===== config.mk =====
export PLATFORM = ihp-sg13g2
export DESIGN_NAME = alu_led_pager_flat
export DESIGN_NICKNAME = d
export VERILOG_FILES = /design/src/rtl/alu_led_pkg.sv /design/src/rtl/alu_led_if.sv /design/src/rtl/alu_led_pager_timer.sv /design/src/rtl/alu_led_pager.sv /design/src/flat_wrapper.sv
export SDC_FILE = /design/constraint.sdc
export NUM_CORES = 1
export LEC_CHECK = 0
export BUFFER_PORTS_ARGS = -buffer_cell sg13g2_buf_2
export CORE_MARGIN = 17
export CORE_UTILIZATION = 61
export DETAILED_ROUTE_END_ITERATION = 16
export PLACE_DENSITY = 0.87
export SLEW_MARGIN = 0
export SYNTH_ARGS = -nofsm -noshare
export SYNTH_HDL_FRONTEND = slang
export SYNTH_SLANG_ARGS = --single-unit

===== constraint.sdc =====
create_clock -name clk -period 3.5 [get_ports clk]
set_input_delay 0.525 -clock clk [delete_from_list [all_inputs] [get_ports clk]]
set_output_delay 0.525 -clock clk [all_outputs]
set_load 0.02 [all_outputs]

===== src/rtl/alu_led_pkg.sv =====
// ALU LED pager shared types and helpers.
// Flag LED positions and page-count function.
package alu_led_pkg;

  localparam int SF_BIT = 2;
  localparam int CF_BIT = 1;
  localparam int OF_BIT = 0;

  typedef struct packed {
    logic zf;
    logic of;
    logic cf;
    logic sf;
  } alu_flags_t;

  // ZF sits on the top LED, so its position tracks the page width.
  function automatic int zf_bit(input int led_w);
    return led_w - 1;
  endfunction

  function automatic int npage(input int data_w, input int led_w);
    return data_w / led_w;
  endfunction

endpackage


===== src/rtl/alu_led_if.sv =====
// ALU-side inputs and LED-side outputs of the pager.
// master drives ALU values and switches; slave is the pager.
interface alu_led_if #(
  parameter int DATA_W = 32,
  parameter int LED_W  = 8,
  parameter int SEL_W  = 3
);

  logic [DATA_W-1:0] F;
  logic              ZF;
  logic              OF;
  logic              CF;
  logic              SF;
  logic              cap_vld;
  logic [SEL_W-1:0]  sel;
  logic              auto_en;
  logic [LED_W-1:0]  LED;
  logic [SEL_W-1:0]  page;

  modport master (
    output F, ZF, OF, CF, SF,
    output cap_vld, sel, auto_en,
    input  LED, page
  );

  modport slave (
    input  F, ZF, OF, CF, SF,
    input  cap_vld, sel, auto_en,
    output LED, page
  );

endinterface


===== src/rtl/alu_led_pager_timer.sv =====
// Cycle timer: counts 0..CYCLES-1 while enabled.
// tick is high during the last count of each period.
module led_dwell_timer #(
  parameter int CYCLES = 4
) (
  input  logic clk,
  input  logic rst,
  input  logic en,
  input  logic clr,
  output logic tick
);

  localparam int CW = (CYCLES > 1) ? $clog2(CYCLES) : 1;
  localparam logic [CW-1:0] LAST = CW'(CYCLES - 1);

  logic [CW-1:0] cnt;

  assign tick = en && !clr && (cnt == LAST);

  // Count while enabled; wrap on tick, zero on clear.
  always_ff @(posedge clk or posedge rst) begin
    if (rst) begin
      cnt <= '0;
    end else if (clr || tick) begin
      cnt <= '0;
    end else if (en) begin
      cnt <= cnt + CW'(1);
    end
  end

endmodule


===== src/rtl/alu_led_pager.sv =====
// LED pager: snapshots ALU result/flags, shows one page.
// Optional flag-page blink on overflow: ALU_LED_BLINK_EN.
module alu_led_pager
  import alu_led_pkg::*;
#(
  parameter int DATA_W    = 32,
  parameter int LED_W     = 8,
  parameter int DWELL     = 50000000,
  parameter int BLINK_DIV = 12500000
) (
  input logic     clk,
  input logic     rst,
  alu_led_if.slave bus
);

  localparam int NPAGE  = npage(DATA_W, LED_W);
  localparam int SEL_W  = $clog2(NPAGE + 1);
  localparam int ZF_BIT = zf_bit(LED_W);
  localparam logic [SEL_W-1:0] FLAG_PG = SEL_W'(NPAGE);

  logic [DATA_W-1:0] snap_f;
  alu_flags_t        snap_fl;
  logic [SEL_W-1:0]  page_q;
  logic [SEL_W-1:0]  sel_c;
  logic [SEL_W-1:0]  page_adv;
  logic              auto_q;
  logic              scan_on;
  logic              dwell_tick;
  logic [LED_W-1:0]  flag_pat;
  logic [LED_W-1:0]  flag_show;
  logic [LED_W-1:0]  led_dat;
  logic [LED_W-1:0]  led_q;

  assign sel_c    = (bus.sel >= FLAG_PG) ? FLAG_PG : bus.sel;
  assign page_adv = (page_q == FLAG_PG) ? '0 : page_q + SEL_W'(1);
  assign scan_on  = bus.auto_en && auto_q;

  led_dwell_timer #(
    .CYCLES(DWELL)
  ) u_dwell (
    .clk (clk),
    .rst (rst),
    .en  (scan_on),
    .clr (!scan_on),
    .tick(dwell_tick)
  );

  // Snapshot ALU result and flags on each capture strobe.
  always_ff @(posedge clk or posedge rst) begin
    if (rst) begin
      snap_f  <= '0;
      snap_fl <= '0;
    end else if (bus.cap_vld) begin
      snap_f  <= bus.F;
      snap_fl <= '{zf: bus.ZF, of: bus.OF,
                   cf: bus.CF, sf: bus.SF};
    end
  end

  // Page select: switches in manual, dwell stepping in auto.
  // auto_q resets high so a scan running across reset
  // restarts at page 0 instead of reloading the switches.
  always_ff @(posedge clk or posedge rst) begin
    if (rst) begin
      page_q <= '0;
      auto_q <= 1'b1;
    end else begin
      auto_q <= bus.auto_en;
      unique case (1'b1)
        !scan_on:   page_q <= sel_c;
        dwell_tick: page_q <= page_adv;
        default:    page_q <= page_q;
      endcase
    end
  end

  // Flag page layout.
  always_comb begin
    flag_pat         = '0;
    flag_pat[ZF_BIT] = snap_fl.zf;
    flag_pat[SF_BIT] = snap_fl.sf;
    flag_pat[CF_BIT] = snap_fl.cf;
    flag_pat[OF_BIT] = snap_fl.of;
  end

  // Data page slice for the current page.
  always_comb begin
    led_dat = '0;
    for (int p = 0; p < NPAGE; p++) begin
      if (page_q == SEL_W'(p)) begin
        led_dat = snap_f[p*LED_W +: LED_W];
      end
    end
  end

`ifdef ALU_LED_BLINK_EN
  logic blink_tick;
  logic blink_ph;

  led_dwell_timer #(
    .CYCLES(BLINK_DIV)
  ) u_blink (
    .clk (clk),
    .rst (rst),
    .en  (1'b1),
    .clr (1'b0),
    .tick(blink_tick)
  );

  // Blink phase, starting in the lit half.
  always_ff @(posedge clk or posedge rst) begin
    if (rst) begin
      blink_ph <= 1'b1;
    end else if (blink_tick) begin
      blink_ph <= ~blink_ph;
    end
  end

  assign flag_show = (snap_fl.of && !blink_ph) ? '0 : flag_pat;
`else
  assign flag_show = flag_pat;
`endif

  // Registered LED drive from the held page and snapshot.
  always_ff @(posedge clk or posedge rst) begin
    if (rst) begin
      led_q <= '0;
    end else if (page_q == FLAG_PG) begin
      led_q <= flag_show;
    end else begin
      led_q <= led_dat;
    end
  end

  assign bus.LED  = led_q;
  assign bus.page = page_q;

endmodule


===== src/flat_wrapper.sv =====
// flat-port wrapper written by rule: the top's interface ports become plain ports
module alu_led_pager_flat import alu_led_pkg::*;
#(
  parameter int DATA_W    = 32,
  parameter int LED_W     = 8,
  parameter int DWELL     = 50000000,
  parameter int BLINK_DIV = 12500000
)
  (clk, rst, bus_F, bus_ZF, bus_OF, bus_CF, bus_SF, bus_cap_vld, bus_sel, bus_auto_en, bus_LED, bus_page);
  alu_led_if #(.DATA_W(DATA_W), .LED_W(LED_W), .SEL_W(3)) bus_i ();
  input logic clk;
  input logic rst;
  input wire logic [$bits(bus_i.F)-1:0] bus_F;
  input wire logic [$bits(bus_i.ZF)-1:0] bus_ZF;
  input wire logic [$bits(bus_i.OF)-1:0] bus_OF;
  input wire logic [$bits(bus_i.CF)-1:0] bus_CF;
  input wire logic [$bits(bus_i.SF)-1:0] bus_SF;
  input wire logic [$bits(bus_i.cap_vld)-1:0] bus_cap_vld;
  input wire logic [$bits(bus_i.sel)-1:0] bus_sel;
  input wire logic [$bits(bus_i.auto_en)-1:0] bus_auto_en;
  output wire logic [$bits(bus_i.LED)-1:0] bus_LED;
  output wire logic [$bits(bus_i.page)-1:0] bus_page;
  assign bus_i.F = bus_F;
  assign bus_i.ZF = bus_ZF;
  assign bus_i.OF = bus_OF;
  assign bus_i.CF = bus_CF;
  assign bus_i.SF = bus_SF;
  assign bus_i.cap_vld = bus_cap_vld;
  assign bus_i.sel = bus_sel;
  assign bus_i.auto_en = bus_auto_en;
  assign bus_LED = bus_i.LED;
  assign bus_page = bus_i.page;
  alu_led_pager #(.DATA_W(DATA_W), .LED_W(LED_W), .DWELL(DWELL), .BLINK_DIV(BLINK_DIV)) u_core (.clk(clk), .rst(rst), .bus(bus_i));
endmodule

==> key figures, run 1 <==
Run status
  • Status: finished with violations
  • Failing checks: fanout limit

Timing
  • Fmax: 577 MHz
  • RSZ-0062 raised after global routing: no
  • Period minus WS final: 1.73 ns
  • Max-fanout violation count: 1
  • Worst-Margin Slew: 0.410 ns
  • Fin crit share: 0.495
  • Fin Setup TNS: 0 ns
  • Clock skew: 0.00408 ns
  • Final Max Slew Viols: 0
  • Fin. Hold Viols: 0
  • Slew HR: 0.836
  • Hold Slack: 0.303 ns
  • Setup violations, final: 0

Synthesis
  • Largest area contributor in the netlist: dfrbpq_1
  • Post-synth top area share: 0.594
  • Synth warn: 1
  • #FFs+latches synth: 74
  • Most frequent cells after synthesis: dfrbpq_1 (74), mux2_1 (44), nor2_1 (28), xor2_1 (17)
  • Syn Nets: 319
  • Distinct cells, synth: 28
  • Syn Inst Count: 276
  • Main synth FF type: dfrbpq_1
  • Xor and xnor fraction of the mapped netlist area: 0.0619
  • Combinational family with the most area after synthesis: multiplexers
  • Post-synthesis compound-gate area fraction: 0.0253
  • Area contributors post-synth: dfrbpq_1 (59%), mux2_1 (13%), xor2_1 (4.0%)
  • Top-count cell post-synth: dfrbpq_1
  • Seq/Total Area, Yosys: 0.594
  • Post-synthesis mux area share: 0.156
  • Simple-gate share of the synthesized area: 0.137
  • Syn Area/Cell: 22.1 um2
  • Post-synth design cell area: 0.00610 mm2

Clocking
  • Clock network latency to the later pin of the worst-skew pair: 0.33 ns
  • TritonCTS clock tree: done
  • Post-CTS setup buffers: 0
  • CTS max path bufs: 2
  • Hold_buf cts: 0
  • Root buffer cell: buf_4
  • PostCTS Resize Cnt: 0
  • TritonCTS Sinks: 74
  • Num CTS Buffers: 17
  • Clk slew on worst S/H paths: 0.03 ns
  • Htree depth: 4

Layout
  • # nets final: 405
  • Util after Layout: 0.756
  • Layout cell share with drive strength beyond 1: 0.208
  • Fill count: 372
  • Diode count: 0
  • Post-route design area: 0.00709 mm2
  • Syn-to-layout area delta: 16.3%

Critical path
  • CP endpoint kind: register
  • Worst path cell trace: nand4_1 > nor4_2 > nand3_1 > nand2b_1 > buf_1 > buf_1 > nor2_1
  • Max incr delay on CP: 0.37 ns
  • Crit path buffers/inverters: 2
  • WS Path Type: reg -> reg
  • Worst-path fanout max: 7
  • CP arrival: 1.94 ns
  • Critical Path RT: 3.71 ns
  • Reg2Reg Setup Slack: 1.77 ns
  • Critical path's top delay family: simple AND/OR/NAND/NOR gates
  • Startpoint Class: register
  • Slowest cell on crit path: nand4_1
  • CP most frequent cell: buf_1

Routing
  • Initial drt markers: 197
  • DR vias: 2288
  • WL final: 9820 um
  • Routed Antenna Nets: 0
  • Via density: 6.25
  • Wire per inst: 26.8 um
  • Drt first pass iters: 4
  • Post-route DRC: 0

GRT
  • Initial antenna violation count: 0
  • Tot GR Track Use: 0.0783
  • Vias in the first global route: 2422
  • Remaining global-route overflow: 0
  • Global-route wire length before repair: 15400 um
  • Largest net degree at the start of global routing: 17

Min path
  • Worst hold path type: reg -> reg

Pwr
  • Total power: 1.92 mW
  • Reg power frac: 0.636
  • Leakage power: 195 nW
  • Psw: 295 uW
  • Sw Ratio: 0.154
  • Clock network fraction of total power: 0.293
  • Gate power share: 0.071
  • Cell Pwr Density: 270 mW/mm2
  • Internal power: 1.62 mW
  • Peak VDD IR: 2.69 mV

Placed design
  • Number of I/O port buffers: 53
  • Placed Area: 0.00667 mm2
  • RePlAce Congestion: 0.496
  • Post-DP HPWL: 7540 um

Die
  • Starting Density: 0.649
  • Die H: 134 um
  • FP Rows: 25
  • Die width: 134 um
  • Top Ports: 54
  • Die area: 0.0180 mm2
  • Tapcell count: 0
  • Core ar.: 0.00939 mm2

Job
  • MaxCap Viol Count: 0
## metal layers
layer / part of all wire / global-route usage / wire [um]
Metal2: 0.55 / 0.205 / 5440
Metal3: 0.42 / 0.119 / 4080
Metal4: 0.031 / 0 / 302
Metal5: 0 / 0 / 0
## state kept, by name, summed over array words and instances (netlist names)
| register | count |
|---|---|
| u_core.flag_pat | 4 |
| u_core.bus.page | 3 |
| u_core.auto_q | 1 |
| u_core.u_dwell.cnt | 26 |
| u_core.snap_f | 32 |
| u_core.bus.LED | 8 |
## area by class of cell
type	instances	area [um2]	share of cell area
clock buffer	17	392	0.0552
clock inverter	6	32.7	0.00460
inverter	9	49.0	0.00691
multi-input combinational	180	2320	0.327
sequential	74	3630	0.511
timing repair buffer	80	677	0.0954
## kinds of logic (layout without fill, tap and decap cells)
logic type      after synthesis  count (layout)
buf+inv                      22             112
simple gates                 90              90
xor+xnor                     26              26
flops                        74              74
compound gates               16              16
mux                          48              48
## layout by cell type, fill, tap and decap left out
cell type / n
dfrbpq_1: 74
buf_2: 53
mux2_1: 44
nor2_1: 28
buf_1: 27
xor2_1: 17
buf_8: 16
inv_1: 15
nand2_1: 11
nand3_1: 11
nand4_1: 10
o21ai_1: 9
xnor2_1: 9
nor2b_1: 8
a22oi_1: 5
mux4_1: 4
nand2b_1: 3
nor4_2: 3
and2_1: 3
nor2_2: 3
nand3b_1: 2
nor3_1: 2
and4_1: 2
a21oi_1: 2
or4_1: 1
and3_1: 1
nor4_1: 1
or2_1: 1
buf_4: 1
## metrics by stage
step,setup slack (ns),std cells
2_1_floorplan,1.48,276
3_3_place_gp,1.94,343
3_5_place_dp,1.80,343
4_1_cts,1.78,366
5_1_grt,1.62,366
6_report,1.77,366
## power by group through the flow
stage          logic [mW]  clock network, mW  registers (mW)
5_1_grt             0.149              0.606            1.22
3_3_place_gp        0.132                  0            1.23
4_1_cts             0.138              0.571            1.22
2_1_floorplan      0.0812                  0            1.23
3_5_place_dp        0.136                  0            1.23
6_report            0.137              0.562            1.22
## worst reg2reg max path, delay by kind of cell (launching register included)
| family | cells | stage delay (ns) |
|---|---|---|
| buffers and inverters | 2 | 0.32 |
| DFF | 1 | 0.24 |
| and+or+nand+nor | 5 | 1.05 |
## worst paths after layout
path,to,cells after the start,start
min in group asynchronous,u_core.u_dwell.cnt[14],2,rst
max in group asynchronous,u_core.auto_q,5,rst
worst min register to register,u_core.snap_f[17],2,u_core.snap_f[17]
worst max register to register,u_core.u_dwell.cnt[9],7,u_core.u_dwell.cnt[0]
worst max-delay path,u_core.u_dwell.cnt[9],7,u_core.u_dwell.cnt[0]
worst min-delay path,u_core.snap_f[17],2,u_core.snap_f[17]
No activity file was read; power rests on OpenSTA's default activity.
==> run 2: changes to the inputs <==
--- a/config.mk
+++ b/config.mk
@@ -7,9 +7,9 @@
 export LEC_CHECK = 0
 export BUFFER_PORTS_ARGS = -buffer_cell sg13g2_buf_2
 export CORE_MARGIN = 17
-export CORE_UTILIZATION = 61
+export CORE_UTILIZATION = 56
 export DETAILED_ROUTE_END_ITERATION = 16
-export PLACE_DENSITY = 0.87
+export PLACE_DENSITY = 0.81
 export SLEW_MARGIN = 0
 export SYNTH_ARGS = -nofsm -noshare
 export SYNTH_HDL_FRONTEND = slang
==> constraint.sdc (replaced) <==
create_clock -name clk -period 1.71 [get_ports clk]
set_input_delay 0.2565 -clock clk [delete_from_list [all_inputs] [get_ports clk]]
set_output_delay 0.2565 -clock clk [all_outputs]
set_load 0.02 [all_outputs]
==> key figures, run 2 (synthesis gave the netlist of run 1 again) <==
Run status
  • Status: finished with violations
  • Failing checks: fanout limit

Timing
  • PnR worst setup slack: 0.214 ns
  • Period minus WS final: 1.50 ns
  • Fin Setup TNS: 0 ns
  • Slew HR: 0.849
  • Clock skew: 0.00326 ns
  • RSZ-0062 raised after global routing: no
  • Fmax: 669 MHz
  • Worst-Margin Slew: 0.379 ns
  • Final Max Slew Viols: 0
  • Max-fanout violation count: 1
  • Setup violations, final: 0
  • Fin. Hold Viols: 0
  • Fin crit share: 0.875

Pwr
  • Internal power: 3.32 mW
  • Psw: 593 uW
  • Reg power frac: 0.637
  • Sw Ratio: 0.151
  • Clock network fraction of total power: 0.293
  • Cell Pwr Density: 549 mW/mm2
  • Leakage power: 266 nW
  • Peak VDD IR: 4.65 mV
  • Gate power share: 0.070

Critical path
  • CP arrival: 1.70 ns
  • CP endpoint kind: register
  • Max incr delay on CP: 0.23 ns
  • Critical Path RT: 1.92 ns
  • Slowest cell on crit path: dfrbpq_1
  • Worst-path fanout max: 8
  • Critical path's top delay family: simple AND/OR/NAND/NOR gates
  • Crit path from: u_core.u_dwell.cnt[0]
  • Reg2Reg Launch Point: u_core.u_dwell.cnt[0]
  • Crit path buffers/inverters: 2
  • CP most frequent cell: buf_1
  • WS Path Type: reg -> reg
  • Startpoint Class: register
  • Worst path cell trace: nand4_1 > buf_1 > nor4_2 > nand3_1 > nand2b_1 > buf_1 > nor2_1

Clocking
  • TritonCTS Sinks: 74
  • PostCTS Resize Cnt: 0
  • Clock network latency to the later pin of the worst-skew pair: 0.33 ns
  • Post-CTS setup buffers: 0
  • TritonCTS clock tree: done
  • Num CTS Buffers: 17
  • Hold_buf cts: 0
  • CTS max path bufs: 2
  • Clk slew on worst S/H paths: 0.03 ns
  • Htree depth: 4
  • Root buffer cell: buf_4

GRT
  • Remaining global-route overflow: 0
  • Initial antenna violation count: 0
  • Tot GR Track Use: 0.0717
  • Vias in the first global route: 2335
  • Global-route wire length before repair: 15100 um
  • Largest net degree at the start of global routing: 17

Routing
  • Metal4 wire len: 111 um
  • Post-route DRC: 0
  • Via density: 5.98
  • Drt first pass iters: 4
  • WL Metal3: 3960 um
  • Routed Antenna Nets: 0
  • Wire per inst: 25.4 um
  • Top Layer Used: Metal4
  • Initial drt markers: 92
  • Metal2 WL: 5350 um
  • DR vias: 2220
  • WL final: 9420 um

Layout
  • Layout cell share with drive strength beyond 1: 0.210
  • Fill count: 459
  • Commonest non-fill, non-tap cell in the layout: dfrbpq_1
  • Syn-to-layout area delta: 17.0%
  • Fin cells: 371
  • # nets final: 410
  • Diode count: 0
  • Post-route design area: 0.00713 mm2
  • Register with the most flip-flops: u_core.snap_f
  • Most frequent cells in the layout: dfrbpq_1 (74), buf_2 (54), mux2_1 (44), buf_1 (31), nor2_1 (28)
  • Max reg flops: 32

Die
  • Tapcell count: 0
  • Core ar.: 0.0106 mm2
  • Die H: 138 um
  • Die width: 138 um
  • FP Rows: 27
  • Top Ports: 54
  • Starting Density: 0.576
  • Die area: 0.0191 mm2

Min path
  • Hold wc startpoint: bus_auto_en
  • Worst hold path type: in -> reg

Job
  • MaxCap Viol Count: 0

Placed design
  • Post-DP HPWL: 7360 um
  • Number of I/O port buffers: 53
  • RePlAce Congestion: 0.512
  • Placed Area: 0.00671 mm2
  • Placed insts: 348
  • Dpl ws: 0.240 ns
[run 2: cell types whose count changed in the layout (fill, tap and decap cells not counted)]
cell,previous run,this run
inv_2,0,1
buf_2,53,54
buf_1,27,31
inv_1,15,14
[run 2: final timing paths]
kind / end / slack, ns / cells after the start
max: u_core.u_dwell.cnt[16] / 0.21 / 7
min: u_core.auto_q / 0.04 / 2
max reg2reg: u_core.u_dwell.cnt[16] / 0.21 / 7
min reg2reg: u_core.snap_f[17] / 0.32 / 2
max in group asynchronous: u_core.bus.LED[0] / 1.04 / 4
min in group asynchronous: u_core.snap_f[27] / 0.16 / 2
[run 2: area by class of cell]
class	count	area [um2]	area share
Timing Repair Buffer	85	715	0.100
Inverter	9	50.8	0.00712
Multi-Input combinational cell	180	2320	0.325
Sequential cell	74	3630	0.508
Clock inverter	6	32.7	0.00458
Clock buffer	17	392	0.0549
[run 2: power by group through the flow]
| stage | Sequential [mW] | Clock (mW) | Combinational (mW) |
|---|---|---|---|
| floorplan | 2.52 | 0 | 0.166 |
| global placement | 2.52 | 0 | 0.272 |
| detailed placement | 2.52 | 0 | 0.276 |
| CTS | 2.50 | 1.17 | 0.277 |
| global route | 2.50 | 1.24 | 0.298 |
| finish | 2.49 | 1.15 | 0.274 |
[run 2: metal layers]
metal,global-route usage,up-vias
Metal3,0.109,21
Metal4,0,0
Metal2,0.187,984
Metal5,0,-
Metal1,-,1215
[run 2: per-stage QoR]
stage	power (mW)	util	hold WS (ns)
after floorplan	2.69	-	0.274
after global placement	2.79	0.634	0.290
after detailed placement	2.79	0.634	0.303
after CTS	3.94	0.674	0.0319
after global routing	4.04	0.674	0.0212
final	3.92	0.674	0.0397
==> run 3: changes to the inputs <==
--- a/config.mk
+++ b/config.mk
@@ -9,7 +9,7 @@
 export CORE_MARGIN = 17
 export CORE_UTILIZATION = 56
 export DETAILED_ROUTE_END_ITERATION = 16
-export PLACE_DENSITY = 0.81
+export PLACE_DENSITY = 0.93
 export SLEW_MARGIN = 0
 export SYNTH_ARGS = -nofsm -noshare
 export SYNTH_HDL_FRONTEND = slang
==> key figures, run 3 (synthesis gave the netlist of run 1 again) <==
Run status
  • Status: finished with violations
  • Failing checks: fanout limit

Layout
  • Most frequent cells in the layout: dfrbpq_1 (74), buf_2 (54), mux2_1 (44), nor2_1 (28), buf_1 (28)
  • Register with the most flip-flops: u_core.snap_f
  • FF+latch area: 0.00363 mm2
  • Commonest non-fill, non-tap cell in the layout: dfrbpq_1
  • Fill count: 449
  • Util after Layout: 0.672
  • # nets final: 407
  • Diode count: 0
  • Area occupied by multi-input gates: 0.00232 mm2
  • Syn-to-layout area delta: 16.6%
  • Layout cell share with drive strength beyond 1: 0.212
  • Max reg flops: 32

Critical path
  • Reg2Reg Setup Slack: 0.21 ns
  • Register-to-Register Path Depth: 6
  • Slowest cell on crit path: nand4_1
  • Startpoint Class: register
  • Critical Path RT: 1.92 ns
  • CP arrival: 1.71 ns
  • Max incr delay on CP: 0.29 ns
  • Reg2Reg Launch Point: u_core.u_dwell.cnt[0]
  • Worst path cell trace: nand4_1 > nor4_2 > nand3_1 > nand2b_1 > buf_1 > nor2_1
  • FF-to-FF End: u_core.u_dwell.cnt[14]
  • Worst-path fanout max: 8
  • Crit path from: u_core.u_dwell.cnt[0]
  • WS Path Type: reg -> reg
  • CP endpoint kind: register

Die
  • Die H: 138 um
  • Core ar.: 0.0106 mm2
  • Top Ports: 54
  • Tapcell count: 0
  • Starting Density: 0.576
  • FP Rows: 27
  • Die area: 0.0191 mm2
  • Die width: 138 um

GRT
  • Global-route wire length before repair: 15900 um
  • Largest net degree at the start of global routing: 17
  • Initial antenna violation count: 0
  • Remaining global-route overflow: 0
  • Tot GR Track Use: 0.0749
  • Vias in the first global route: 2395

Clocking
  • TritonCTS Sinks: 74
  • Root buffer cell: buf_4
  • CTS max path bufs: 2
  • TritonCTS clock tree: done
  • Clk slew on worst S/H paths: 0.03 ns
  • Hold_buf cts: 0
  • Clock network latency to the later pin of the worst-skew pair: 0.33 ns
  • Post-CTS setup buffers: 0
  • PostCTS Resize Cnt: 0
  • Htree depth: 4
  • Num CTS Buffers: 17

Placed design
  • RePlAce Congestion: 0.533
  • Dpl ws: 0.230 ns
  • Post-DP HPWL: 7670 um
  • Number of I/O port buffers: 53

Timing
  • Fin crit share: 0.877
  • Slew HR: 0.866
  • Period minus WS final: 1.50 ns
  • Final Max Slew Viols: 0
  • Hold Slack: 0.0453 ns
  • PnR worst setup slack: 0.211 ns
  • Worst-Margin Slew: 0.336 ns
  • Max-fanout violation count: 1
  • Setup violations, final: 0
  • Fin Setup TNS: 0 ns
  • Fin. Hold Viols: 0
  • Fmax: 667 MHz
  • RSZ-0062 raised after global routing: no
  • Clock skew: 0.00563 ns

Routing
  • WL final: 9910 um
  • Routed Antenna Nets: 0
  • Via density: 6.15
  • DR vias: 2265
  • Post-route DRC: 0
  • Wire per inst: 26.9 um
  • Drt first pass iters: 4
  • Initial drt markers: 187

Pwr
  • Peak VDD IR: 4.96 mV
  • Leakage power: 271 nW
  • Cell Pwr Density: 551 mW/mm2

Min path
  • Hold wc startpoint: bus_auto_en
  • Worst hold path type: in -> reg
  • Hold Crit Depth: 2
  • Hold path endpoint: u_core.auto_q

Job
  • MaxCap Viol Count: 0
==> run 3: cell types whose count changed in the layout (fill, tap and decap cells not counted) <==
cell,delta
buf_1,-3
==> run 3: worst max-delay path: cells and delay by family, from the launching register on <==
| kind | cells | cell delay, ns |
|---|---|---|
| buffers and inverters | 1 | 0.19 |
| DFF | 1 | 0.23 |
| and+or+nand+nor | 5 | 0.95 |
==> run 3: power by group <==
part,internal [mW],switching [mW]
clock,0.714,0.431
combinational,0.153,0.132
sequential,2.45,0.0374
==> run 3: per-layer routing <==
| metal | vias up | routed length [um] | GRT usage |
|---|---|---|---|
| Metal1 | 1203 | - | - |
| Metal2 | 1016 | 5680 | 0.202 |
| Metal3 | 46 | 3960 | 0.108 |
| Metal4 | 0 | 273 | 0.00292 |
| Metal5 | - | 0 | 0 |
==> run 3: how the worst max path moves through the flow <==
| stage | to | slack [ns] | depth (start not counted) |
|---|---|---|---|
| 6_report | u_core.u_dwell.cnt[14] | 0.21 | 6 |
| 5_1_grt | u_core.u_dwell.cnt[20] | 0.06 | 6 |
| 4_1_cts | u_core.u_dwell.cnt[14] | 0.22 | 6 |
| 3_5_place_dp | u_core.u_dwell.cnt[14] | 0.23 | 6 |
| 3_3_place_gp | u_core.u_dwell.cnt[20] | 0.30 | 6 |
| 2_1_floorplan | u_core.u_dwell.cnt[21] | 0.49 | 6 |
==> run 3: stage by stage <==
step | area, um2 | power (mW) | instances
after global routing | 7110 | 4.05 | 368
after global placement | 6690 | 2.78 | 345
final | 7110 | 3.92 | 368
after detailed placement | 6690 | 2.80 | 345
after CTS | 7110 | 3.95 | 368
after floorplan | 6100 | 2.69 | 276
==> run 3: cell type report <==
| class | instances | share of cell area |
|---|---|---|
| Sequential cell | 74 | 0.510 |
| Multi-Input combinational cell | 180 | 0.326 |
| Timing Repair Buffer | 82 | 0.0974 |
| Clock buffer | 17 | 0.0551 |
| Inverter | 9 | 0.00714 |
| Clock inverter | 6 | 0.00459 |
